**config.mk**
```make
export PLATFORM = asap7
export DESIGN_NAME = fragment_gen_flat
export DESIGN_NICKNAME = d
export VERILOG_FILES = /design/src/rtl/rast_pkg.sv /design/src/rtl/fragment_gen_if.sv /design/src/rtl/edge_step.sv /design/src/rtl/fragment_gen.sv /design/src/flat_wrapper.sv
export SDC_FILE = /design/constraint.sdc
export NUM_CORES = 1
export LEC_CHECK = 0
export ABC_AREA = 1
export BUFFER_PORTS_ARGS = -buffer_cell BUFx4_ASAP7_75t_R
export CAP_MARGIN = 20
export CORE_MARGIN = 1.5
export CORE_UTILIZATION = 30
export CORNER = TC
export CTS_CLUSTER_DIAMETER = 50
export DETAILED_ROUTE_END_ITERATION = 6
export PLACE_DENSITY = 0.49
export SYNTH_ARGS = -nofsm -noshare
export SYNTH_HDL_FRONTEND = slang
export SYNTH_HIERARCHICAL = 1
export SYNTH_MINIMUM_KEEP_SIZE = 0
export SYNTH_SLANG_ARGS = --single-unit
export TNS_END_PERCENT = 10
```
**constraint.sdc**
```tcl
# times in ps, capacitances in fF
create_clock -name clk_i -period 1335 [get_ports clk_i]
set_input_delay 267 -clock clk_i [delete_from_list [all_inputs] [get_ports clk_i]]
set_output_delay 267 -clock clk_i [all_outputs]
set_load 0.5 [all_outputs]
```
**src/rtl/rast_pkg.sv**
```systemverilog
// Shared types and widths for the triangle rasteriser: FSM states, edge/depth
// accumulator widths and the edge-function coefficient record.
package rast_pkg;

  // Edge terms are sized for coordinates up to this many bits (x and y); the
  // exact need is X_PIXEL_SIZE+Y_PIXEL_SIZE+3, so this is the upper bound.
  localparam int MAX_COORD_BITS = 8;
  localparam int EDGE_W         = 2 * MAX_COORD_BITS + 3;
  localparam int ZACC_W         = 32;

  typedef enum logic [2:0] {
    IDLE,
    SETUP,
    ORIGIN,
    SCAN,
    DONE
  } state_e;

  typedef struct packed {
    logic signed [EDGE_W-1:0] a;
    logic signed [EDGE_W-1:0] b;
    logic signed [EDGE_W-1:0] c;
  } edge_coef_t;

endpackage

```
**src/rtl/fragment_gen_if.sv**
```systemverilog
// Triangle-in / fragment-out handshake bundle of the fragment generator.
interface fragment_gen_if #(
  parameter int X_RES  = 4,
  parameter int Y_RES  = 4,
  parameter int Z_SIZE = 8,
  parameter int Z_FRAC = 8
);
  localparam int X_PIXEL_SIZE = $clog2(X_RES);
  localparam int Y_PIXEL_SIZE = $clog2(Y_RES);
  localparam int ZW           = Z_SIZE + Z_FRAC;

  logic                     tri_valid_i;
  logic                     tri_ready_o;
  logic [X_PIXEL_SIZE-1:0]  v0_x_i, v1_x_i, v2_x_i;
  logic [Y_PIXEL_SIZE-1:0]  v0_y_i, v1_y_i, v2_y_i;
  logic [ZW-1:0]            z0_i;
  logic signed [ZW:0]       dzdx_i, dzdy_i;
  logic                     frag_valid_o;
  logic                     frag_ready_i;
  logic [X_PIXEL_SIZE-1:0]  frag_x_o;
  logic [Y_PIXEL_SIZE-1:0]  frag_y_o;
  logic [Z_SIZE-1:0]        frag_z_o;
  logic                     tri_done_o;

  modport master (
    output tri_valid_i, v0_x_i, v1_x_i, v2_x_i, v0_y_i, v1_y_i, v2_y_i,
    output z0_i, dzdx_i, dzdy_i, frag_ready_i,
    input  tri_ready_o, frag_valid_o, frag_x_o, frag_y_o, frag_z_o, tri_done_o
  );

  modport slave (
    input  tri_valid_i, v0_x_i, v1_x_i, v2_x_i, v0_y_i, v1_y_i, v2_y_i,
    input  z0_i, dzdx_i, dzdy_i, frag_ready_i,
    output tri_ready_o, frag_valid_o, frag_x_o, frag_y_o, frag_z_o, tri_done_o
  );
endinterface

```
**src/rtl/edge_step.sv**
```systemverilog
// One incremental edge function: keeps the current pixel value and the value
// at the start of the current row.
module edge_step #(
  parameter int DATA_W = 19
) (
  input  logic                     clk_i,
  input  logic                     load,
  input  logic                     step_x,
  input  logic                     step_row,
  input  logic signed [DATA_W-1:0] a,
  input  logic signed [DATA_W-1:0] b,
  input  logic signed [DATA_W-1:0] init,
  output logic signed [DATA_W-1:0] value
);

  logic signed [DATA_W-1:0] row_q;
  logic signed [DATA_W-1:0] cur_q;

  always_ff @(posedge clk_i) begin
    if (load) begin
      row_q <= init;
      cur_q <= init;
    end else if (step_row) begin
      row_q <= row_q + b;
      cur_q <= row_q + b;
    end else if (step_x) begin
      cur_q <= cur_q + a;
    end
  end

  assign value = cur_q;

endmodule

```
**src/rtl/fragment_gen.sv**
```systemverilog
// Bounding-box scan rasteriser: accepts one triangle, emits covered pixels in
// raster order with interpolated, clamped depth, then pulses tri_done_o.
module fragment_gen
  import rast_pkg::*;
#(
  parameter int X_RES  = 4,
  parameter int Y_RES  = 4,
  parameter int Z_SIZE = 8,
  parameter int Z_FRAC = 8
) (
  input  logic          clk_i,
  input  logic          rst_ni,
  fragment_gen_if.slave bus
);

  localparam int X_PIXEL_SIZE = $clog2(X_RES);
  localparam int Y_PIXEL_SIZE = $clog2(Y_RES);
  localparam int XW           = X_PIXEL_SIZE;
  localparam int YW           = Y_PIXEL_SIZE;
  localparam int ZW           = Z_SIZE + Z_FRAC;

  typedef logic signed [EDGE_W-1:0] edge_t;
  typedef logic signed [ZACC_W-1:0] zacc_t;

  state_e              state;
  logic                ready_q, done_q, fvalid_q, scan_end_q;
  logic [XW-1:0]       fx_q, cx_q;
  logic [YW-1:0]       fy_q, cy_q;
  logic [Z_SIZE-1:0]   fz_q;

  logic [XW-1:0]       v0x_q, v1x_q, v2x_q, minx_q, maxx_q, minx_c, maxx_c;
  logic [YW-1:0]       v0y_q, v1y_q, v2y_q, miny_q, maxy_q, miny_c, maxy_c;
  logic [ZW-1:0]       z0_q;
  logic signed [ZW:0]  dzdx_q, dzdy_q;
  edge_coef_t          coef_raw [3];
  edge_coef_t          coef_q   [3];
  edge_t               ev_origin [3];
  edge_t               ev       [3];
  edge_t               area;
  zacc_t               z_origin, zrow_q, zcur_q;

  logic accept, slot_free, advance, x_end, y_end, step_x, step_row, covered, load_edges;

  function automatic edge_t sx(input logic [XW-1:0] v);
    return edge_t'(v);
  endfunction

  function automatic edge_t sy(input logic [YW-1:0] v);
    return edge_t'(v);
  endfunction

  function automatic edge_coef_t make_coef(input logic [XW-1:0] xi, input logic [YW-1:0] yi,
                                           input logic [XW-1:0] xj, input logic [YW-1:0] yj);
    edge_coef_t r;
    r.a = sy(yi) - sy(yj);
    r.b = sx(xj) - sx(xi);
    r.c = sx(xi) * sy(yj) - sx(xj) * sy(yi);
    return r;
  endfunction

  function automatic edge_coef_t flip_coef(input edge_coef_t c, input logic flip);
    edge_coef_t r;
    r.a = flip ? -c.a : c.a;
    r.b = flip ? -c.b : c.b;
    r.c = flip ? -c.c : c.c;
    return r;
  endfunction

  // Drop the fractional depth bits (floor) and saturate to the depth range.
  function automatic logic [Z_SIZE-1:0] clamp_z(input zacc_t acc);
    zacc_t s;
    s = acc >>> Z_FRAC;
    if (s[ZACC_W-1]) return '0;
    if (s > zacc_t'((1 << Z_SIZE) - 1)) return '1;
    return s[Z_SIZE-1:0];
  endfunction

  always_comb begin
    coef_raw[0] = make_coef(v0x_q, v0y_q, v1x_q, v1y_q);
    coef_raw[1] = make_coef(v1x_q, v1y_q, v2x_q, v2y_q);
    coef_raw[2] = make_coef(v2x_q, v2y_q, v0x_q, v0y_q);
    area = edge_t'(coef_raw[0].a) * sx(v2x_q) + edge_t'(coef_raw[0].b) * sy(v2y_q)
         + edge_t'(coef_raw[0].c);

    minx_c = (v0x_q < v1x_q) ? v0x_q : v1x_q;
    minx_c = (v2x_q < minx_c) ? v2x_q : minx_c;
    maxx_c = (v0x_q > v1x_q) ? v0x_q : v1x_q;
    maxx_c = (v2x_q > maxx_c) ? v2x_q : maxx_c;
    miny_c = (v0y_q < v1y_q) ? v0y_q : v1y_q;
    miny_c = (v2y_q < miny_c) ? v2y_q : miny_c;
    maxy_c = (v0y_q > v1y_q) ? v0y_q : v1y_q;
    maxy_c = (v2y_q > maxy_c) ? v2y_q : maxy_c;

    for (int i = 0; i < 3; i++) begin
      ev_origin[i] = edge_t'(coef_q[i].a) * sx(minx_q) + edge_t'(coef_q[i].b) * sy(miny_q)
                   + edge_t'(coef_q[i].c);
    end
    z_origin = zacc_t'(z0_q)
             + zacc_t'(dzdx_q) * (zacc_t'(minx_q) - zacc_t'(v0x_q))
             + zacc_t'(dzdy_q) * (zacc_t'(miny_q) - zacc_t'(v0y_q));

    accept     = (state == IDLE) && ready_q && bus.tri_valid_i;
    load_edges = (state == ORIGIN);
    slot_free  = !fvalid_q || bus.frag_ready_i;
    advance    = (state == SCAN) && !scan_end_q && slot_free;
    x_end      = (cx_q == maxx_q);
    y_end      = (cy_q == maxy_q);
    step_x     = advance && !x_end;
    step_row   = advance && x_end && !y_end;
    covered    = !ev[0][EDGE_W-1] && !ev[1][EDGE_W-1] && !ev[2][EDGE_W-1];
  end

  for (genvar i = 0; i < 3; i++) begin : g_edge
    edge_step #(.DATA_W(EDGE_W)) u_edge (
      .clk_i    (clk_i),
      .load     (load_edges),
      .step_x   (step_x),
      .step_row (step_row),
      .a        (coef_q[i].a),
      .b        (coef_q[i].b),
      .init     (ev_origin[i]),
      .value    (ev[i])
    );
  end

  // Triangle datapath: capture, setup coefficients/bbox, depth stepping.
  always_ff @(posedge clk_i) begin
    if (accept) begin
      v0x_q  <= bus.v0_x_i;
      v1x_q  <= bus.v1_x_i;
      v2x_q  <= bus.v2_x_i;
      v0y_q  <= bus.v0_y_i;
      v1y_q  <= bus.v1_y_i;
      v2y_q  <= bus.v2_y_i;
      z0_q   <= bus.z0_i;
      dzdx_q <= bus.dzdx_i;
      dzdy_q <= bus.dzdy_i;
    end
    if (state == SETUP) begin
      for (int i = 0; i < 3; i++) coef_q[i] <= flip_coef(coef_raw[i], area[EDGE_W-1]);
      minx_q <= minx_c;
      maxx_q <= maxx_c;
      miny_q <= miny_c;
      maxy_q <= maxy_c;
    end
    if (load_edges) begin
      zrow_q <= z_origin;
      zcur_q <= z_origin;
    end else if (step_row) begin
      zrow_q <= zrow_q + zacc_t'(dzdy_q);
      zcur_q <= zrow_q + zacc_t'(dzdy_q);
    end else if (step_x) begin
      zcur_q <= zcur_q + zacc_t'(dzdx_q);
    end
  end

  always_ff @(posedge clk_i or negedge rst_ni) begin
    if (!rst_ni) begin
      state      <= IDLE;
      ready_q    <= 1'b0;
      done_q     <= 1'b0;
      fvalid_q   <= 1'b0;
      scan_end_q <= 1'b0;
      fx_q       <= '0;
      fy_q       <= '0;
      fz_q       <= '0;
      cx_q       <= '0;
      cy_q       <= '0;
    end else begin
      done_q <= 1'b0;
      unique case (state)
        IDLE: begin
          ready_q <= !accept;
          if (accept) state <= SETUP;
        end
        SETUP: begin
          if (area == '0) begin
            state  <= DONE;
            done_q <= 1'b1;
          end else begin
            state <= ORIGIN;
          end
        end
        ORIGIN: begin
          state      <= SCAN;
          cx_q       <= minx_q;
          cy_q       <= miny_q;
          scan_end_q <= 1'b0;
        end
        SCAN: begin
          // The output register is a one-deep slot: a new pixel is taken
          // only once the fragment it holds has been accepted.
          if (scan_end_q) begin
            if (slot_free) begin
              fvalid_q <= 1'b0;
              state    <= DONE;
              done_q   <= 1'b1;
            end
          end else if (slot_free) begin
            fvalid_q <= covered;
            if (covered) begin
              fx_q <= cx_q;
              fy_q <= cy_q;
              fz_q <= clamp_z(zcur_q);
            end
            if (x_end) begin
              cx_q <= minx_q;
              if (y_end) scan_end_q <= 1'b1;
              else       cy_q       <= cy_q + 1'b1;
            end else begin
              cx_q <= cx_q + 1'b1;
            end
          end
        end
        DONE: begin
          state   <= IDLE;
          ready_q <= 1'b1;
        end
        default: state <= IDLE;
      endcase
    end
  end

  assign bus.tri_ready_o  = ready_q;
  assign bus.frag_valid_o = fvalid_q;
  assign bus.frag_x_o     = fx_q;
  assign bus.frag_y_o     = fy_q;
  assign bus.frag_z_o     = fz_q;
  assign bus.tri_done_o   = done_q;

endmodule
```
**src/flat_wrapper.sv**
```systemverilog
// flat-port wrapper written by rule: the top's interface ports become plain ports
module fragment_gen_flat import rast_pkg::*;
#(
  parameter int X_RES  = 4,
  parameter int Y_RES  = 4,
  parameter int Z_SIZE = 8,
  parameter int Z_FRAC = 8
)
  (clk_i, rst_ni, bus_tri_valid_i, bus_v0_x_i, bus_v1_x_i, bus_v2_x_i, bus_v0_y_i, bus_v1_y_i, bus_v2_y_i, bus_z0_i, bus_dzdx_i, bus_dzdy_i, bus_frag_ready_i, bus_tri_ready_o, bus_frag_valid_o, bus_frag_x_o, bus_frag_y_o, bus_frag_z_o, bus_tri_done_o);
  fragment_gen_if #(.X_RES(X_RES), .Y_RES(Y_RES), .Z_SIZE(Z_SIZE), .Z_FRAC(Z_FRAC)) bus_i ();
  input  logic clk_i;
  input  logic rst_ni;
  input wire logic [$bits(bus_i.tri_valid_i)-1:0] bus_tri_valid_i;
  input wire logic [$bits(bus_i.v0_x_i)-1:0] bus_v0_x_i;
  input wire logic [$bits(bus_i.v1_x_i)-1:0] bus_v1_x_i;
  input wire logic [$bits(bus_i.v2_x_i)-1:0] bus_v2_x_i;
  input wire logic [$bits(bus_i.v0_y_i)-1:0] bus_v0_y_i;
  input wire logic [$bits(bus_i.v1_y_i)-1:0] bus_v1_y_i;
  input wire logic [$bits(bus_i.v2_y_i)-1:0] bus_v2_y_i;
  input wire logic [$bits(bus_i.z0_i)-1:0] bus_z0_i;
  input wire logic [$bits(bus_i.dzdx_i)-1:0] bus_dzdx_i;
  input wire logic [$bits(bus_i.dzdy_i)-1:0] bus_dzdy_i;
  input wire logic [$bits(bus_i.frag_ready_i)-1:0] bus_frag_ready_i;
  output wire logic [$bits(bus_i.tri_ready_o)-1:0] bus_tri_ready_o;
  output wire logic [$bits(bus_i.frag_valid_o)-1:0] bus_frag_valid_o;
  output wire logic [$bits(bus_i.frag_x_o)-1:0] bus_frag_x_o;
  output wire logic [$bits(bus_i.frag_y_o)-1:0] bus_frag_y_o;
  output wire logic [$bits(bus_i.frag_z_o)-1:0] bus_frag_z_o;
  output wire logic [$bits(bus_i.tri_done_o)-1:0] bus_tri_done_o;
  assign bus_i.tri_valid_i = bus_tri_valid_i;
  assign bus_i.v0_x_i = bus_v0_x_i;
  assign bus_i.v1_x_i = bus_v1_x_i;
  assign bus_i.v2_x_i = bus_v2_x_i;
  assign bus_i.v0_y_i = bus_v0_y_i;
  assign bus_i.v1_y_i = bus_v1_y_i;
  assign bus_i.v2_y_i = bus_v2_y_i;
  assign bus_i.z0_i = bus_z0_i;
  assign bus_i.dzdx_i = bus_dzdx_i;
  assign bus_i.dzdy_i = bus_dzdy_i;
  assign bus_i.frag_ready_i = bus_frag_ready_i;
  assign bus_tri_ready_o = bus_i.tri_ready_o;
  assign bus_frag_valid_o = bus_i.frag_valid_o;
  assign bus_frag_x_o = bus_i.frag_x_o;
  assign bus_frag_y_o = bus_i.frag_y_o;
  assign bus_frag_z_o = bus_i.frag_z_o;
  assign bus_tri_done_o = bus_i.tri_done_o;
  fragment_gen #(.X_RES(X_RES), .Y_RES(Y_RES), .Z_SIZE(Z_SIZE), .Z_FRAC(Z_FRAC)) u_core (.clk_i(clk_i), .rst_ni(rst_ni), .bus(bus_i));
endmodule
```
==> out/metrics.cfg <==
[status]
run_status = completed

[synthesis]
synthesis.instances = 4609
synthesis.yosys.warnings = 37
mappedNetlistArea_um2 = 522.9
synth_area_per_cell_um2 = 0.1134

[drt]
remaining_antenna_violation_count_after_routing = 0
routed_wirelength_mm = 11.84
dr_total_vias = 35400
detailed_route_wire_length_per_cell_um = 2.358
remaining_drc_errors = 0
viasPerCell = 7.052
first_pass_iters = 4
detailedRoute.firstIterationViolations = 641

[global_route]
grt_max_degree = 69
grt_first_pass_wirelength_mm = 18.04
global_route.overflow_total = 0
groute.usage.overall = 0.06986
vias_in_the_first_global_route = 32690

[sta]
drv_slew = 0
final-hold-violation-count = 0
final_setup_vio_count = 0
rsz_0062_raised_after_global_routing = no
totalNegativeSetupSlack_ps = 0
timing_worst_slew_pin_value_ps = 236.4
fin_crit_sh = 0.8345
max_freq_ghz = 0.8976
timing.clock.skew_ps = 17.21
max_transition_margin = 0.2613
fin_crit_ps = 1114

[clocking]
cts_max_level = 1
clk_latency_ps = 107
tritoncts_clock_tree = built
cts.reportedPaths.clkPinSlew_ps = 16
cts_made_buffers = 22
clockBufferDepth = 3
cts_sink_count = 304
clock-root-buffer = BUFx8_ASAP7_75t_R
post_cts_resized = 0
cts_setup_buffers = 0
cts-hold-fix-buffers = 0

[min_path]
worst_hold_path_type = reg2reg
min_delay_path_depth = 1

[floorplanning]
design.die.area_um2 = 2002
die_height_um = 44.75
placementRows = 154
placeableCoreArea_um2 = 1733
floorplan.initialDensity = 0.3017
top_level_ports = 81
die_width_um = 44.75

[placed_design]
post-place-cells = 4980
port_buffers = 80
gp_congestion = 0.5661
detailed_place_hpwl_mm = 9.630

[critical_path]
crit_path_max_fanout = 16
worst-setup-path-type = reg2reg
crit_path_start_kind = register
worstPathArrival_ps = 1199
reg2reg_depth = 25
endpoint_kind = register
required_ps = 1420

[run]
max-cap-violations = 0

[finish]
area.growth.synth_to_final_pct = 3.993
fin_cells = 5020
fin_nets = 4895
drive_gt1_frac = 0.2700
antenna_cells_inserted = 0

## placed cells by master, fill, tap and decap left out, drive strengths merged, types with 6 or more instances in the layout
master and count:
INV 820, NOR2 533, AOI21 361, NAND2 341
XOR2 340, AO21 326, AND2 317, DFFHQN 281
OAI21 229, FA 211, OA21 150, BUF 141
XNOR2 124, AND3 103, AOI22 66, OR3 58
MAJ 39, OR2 38, AO221 24, NAND3 23
DFFASRHQN 23, TIEHI 23, AO22 11, NOR3 11
OAI22 8, OA211 7, AND4 6
## critical path, cell delays in order, from the launching register on
cell and delay [ps]:
DFFHQNx1_ASAP7_75t_R 102, INVx2_ASAP7_75t_R 46, NOR2x2_ASAP7_75t_R 22, FAx1_ASAP7_75t_R 131, INVx1_ASAP7_75t_R 22, BUFx3_ASAP7_75t_R 46, NOR2x1_ASAP7_75t_R 29, FAx1_ASAP7_75t_R 48
INVx1_ASAP7_75t_R 21, FAx1_ASAP7_75t_R 68, FAx1_ASAP7_75t_R 81, FAx1_ASAP7_75t_R 98, XNOR2x1_ASAP7_75t_R 39, NOR2x1_ASAP7_75t_R 22, OAI21x1_ASAP7_75t_R 20, NOR2x1_ASAP7_75t_R 16
INVx1_ASAP7_75t_R 13, AOI22x1_ASAP7_75t_R 15, AO21x1_ASAP7_75t_R 37, AO21x1_ASAP7_75t_R 38, AND3x2_ASAP7_75t_R 29, AOI21x1_ASAP7_75t_R 34, NAND2x2_ASAP7_75t_R 27, NAND2x2_ASAP7_75t_R 36
INVx4_ASAP7_75t_R 24, AOI22x1_ASAP7_75t_R 19
## sequential cells by signal, summed over array words and instances, names as in the netlist, 8 cells and up
name,cells
u_core/zrow_q,32
u_core/z0_q,16
u_core/g_edge.u_edge/row_q,57
u_core/coef_q,33
u_core/bus.frag_z_o,8
u_core/dzdy_q,17
u_core/zcur_q,32
u_core/dzdx_q,17
u_core/g_edge.u_edge/value,57
## routing by layer
layer  routed length, um  up-vias  track usage
M1                     -    14060            -
M2                  5286    20210       0.1758
M3                  5797     1044       0.1440
M4                   598       84      0.01052
M5                   154        0     0.006528
M6                     0        0            0
M7                     0        -            0
## worst paths after layout
check | start | end | slack, ps
max in group asynchronous | rst_ni | u_core/bus.frag_z_o[0]$_DFFE_PN0P_ | 1133
worst max-delay path | u_core/minx_q[0]$_DFFE_PP_ | u_core/zcur_q[19]$_DFFE_PP_ | 221
worst min register to register | u_core/zrow_q[1]$_DFFE_PP_ | u_core/zrow_q[1]$_DFFE_PP_ | 53
worst max register to register | u_core/minx_q[0]$_DFFE_PP_ | u_core/zcur_q[19]$_DFFE_PP_ | 221
min in group asynchronous | rst_ni | u_core/bus.tri_done_o$_DFF_PN0_ | 170
worst min-delay path | u_core/zrow_q[1]$_DFFE_PP_ | u_core/zrow_q[1]$_DFFE_PP_ | 53
## layout make-up
cell class / instances / area [um^2]
clock buffers: 28 / 7.348
clock inverters: 12 / 2.070
fillers: 8476 / 1190
inverters: 811 / 36.42
multi-input cells: 3343 / 383.8
flip-flops and latches: 304 / 90.66
well taps: 386 / 11.26
tie cells: 23 / 1.006
repair buffers: 113 / 11.23
## per-stage QoR
stage	area, um^2	hold WS (ps)	worst slack, ps	util
CTS	543.8	52.53	203.6	0.3137
floorplan	523.8	50.22	308.1	-
detailed placement	534.3	51.92	210.2	0.3083
finish	543.8	53.32	220.9	0.3137
global placement	534.3	51.73	209.8	0.3083
global route	543.8	55.61	153.1	0.3137
Power is not shown: default switching activity piles up to over one toggle a cycle in this logic, so the estimate is an artifact.
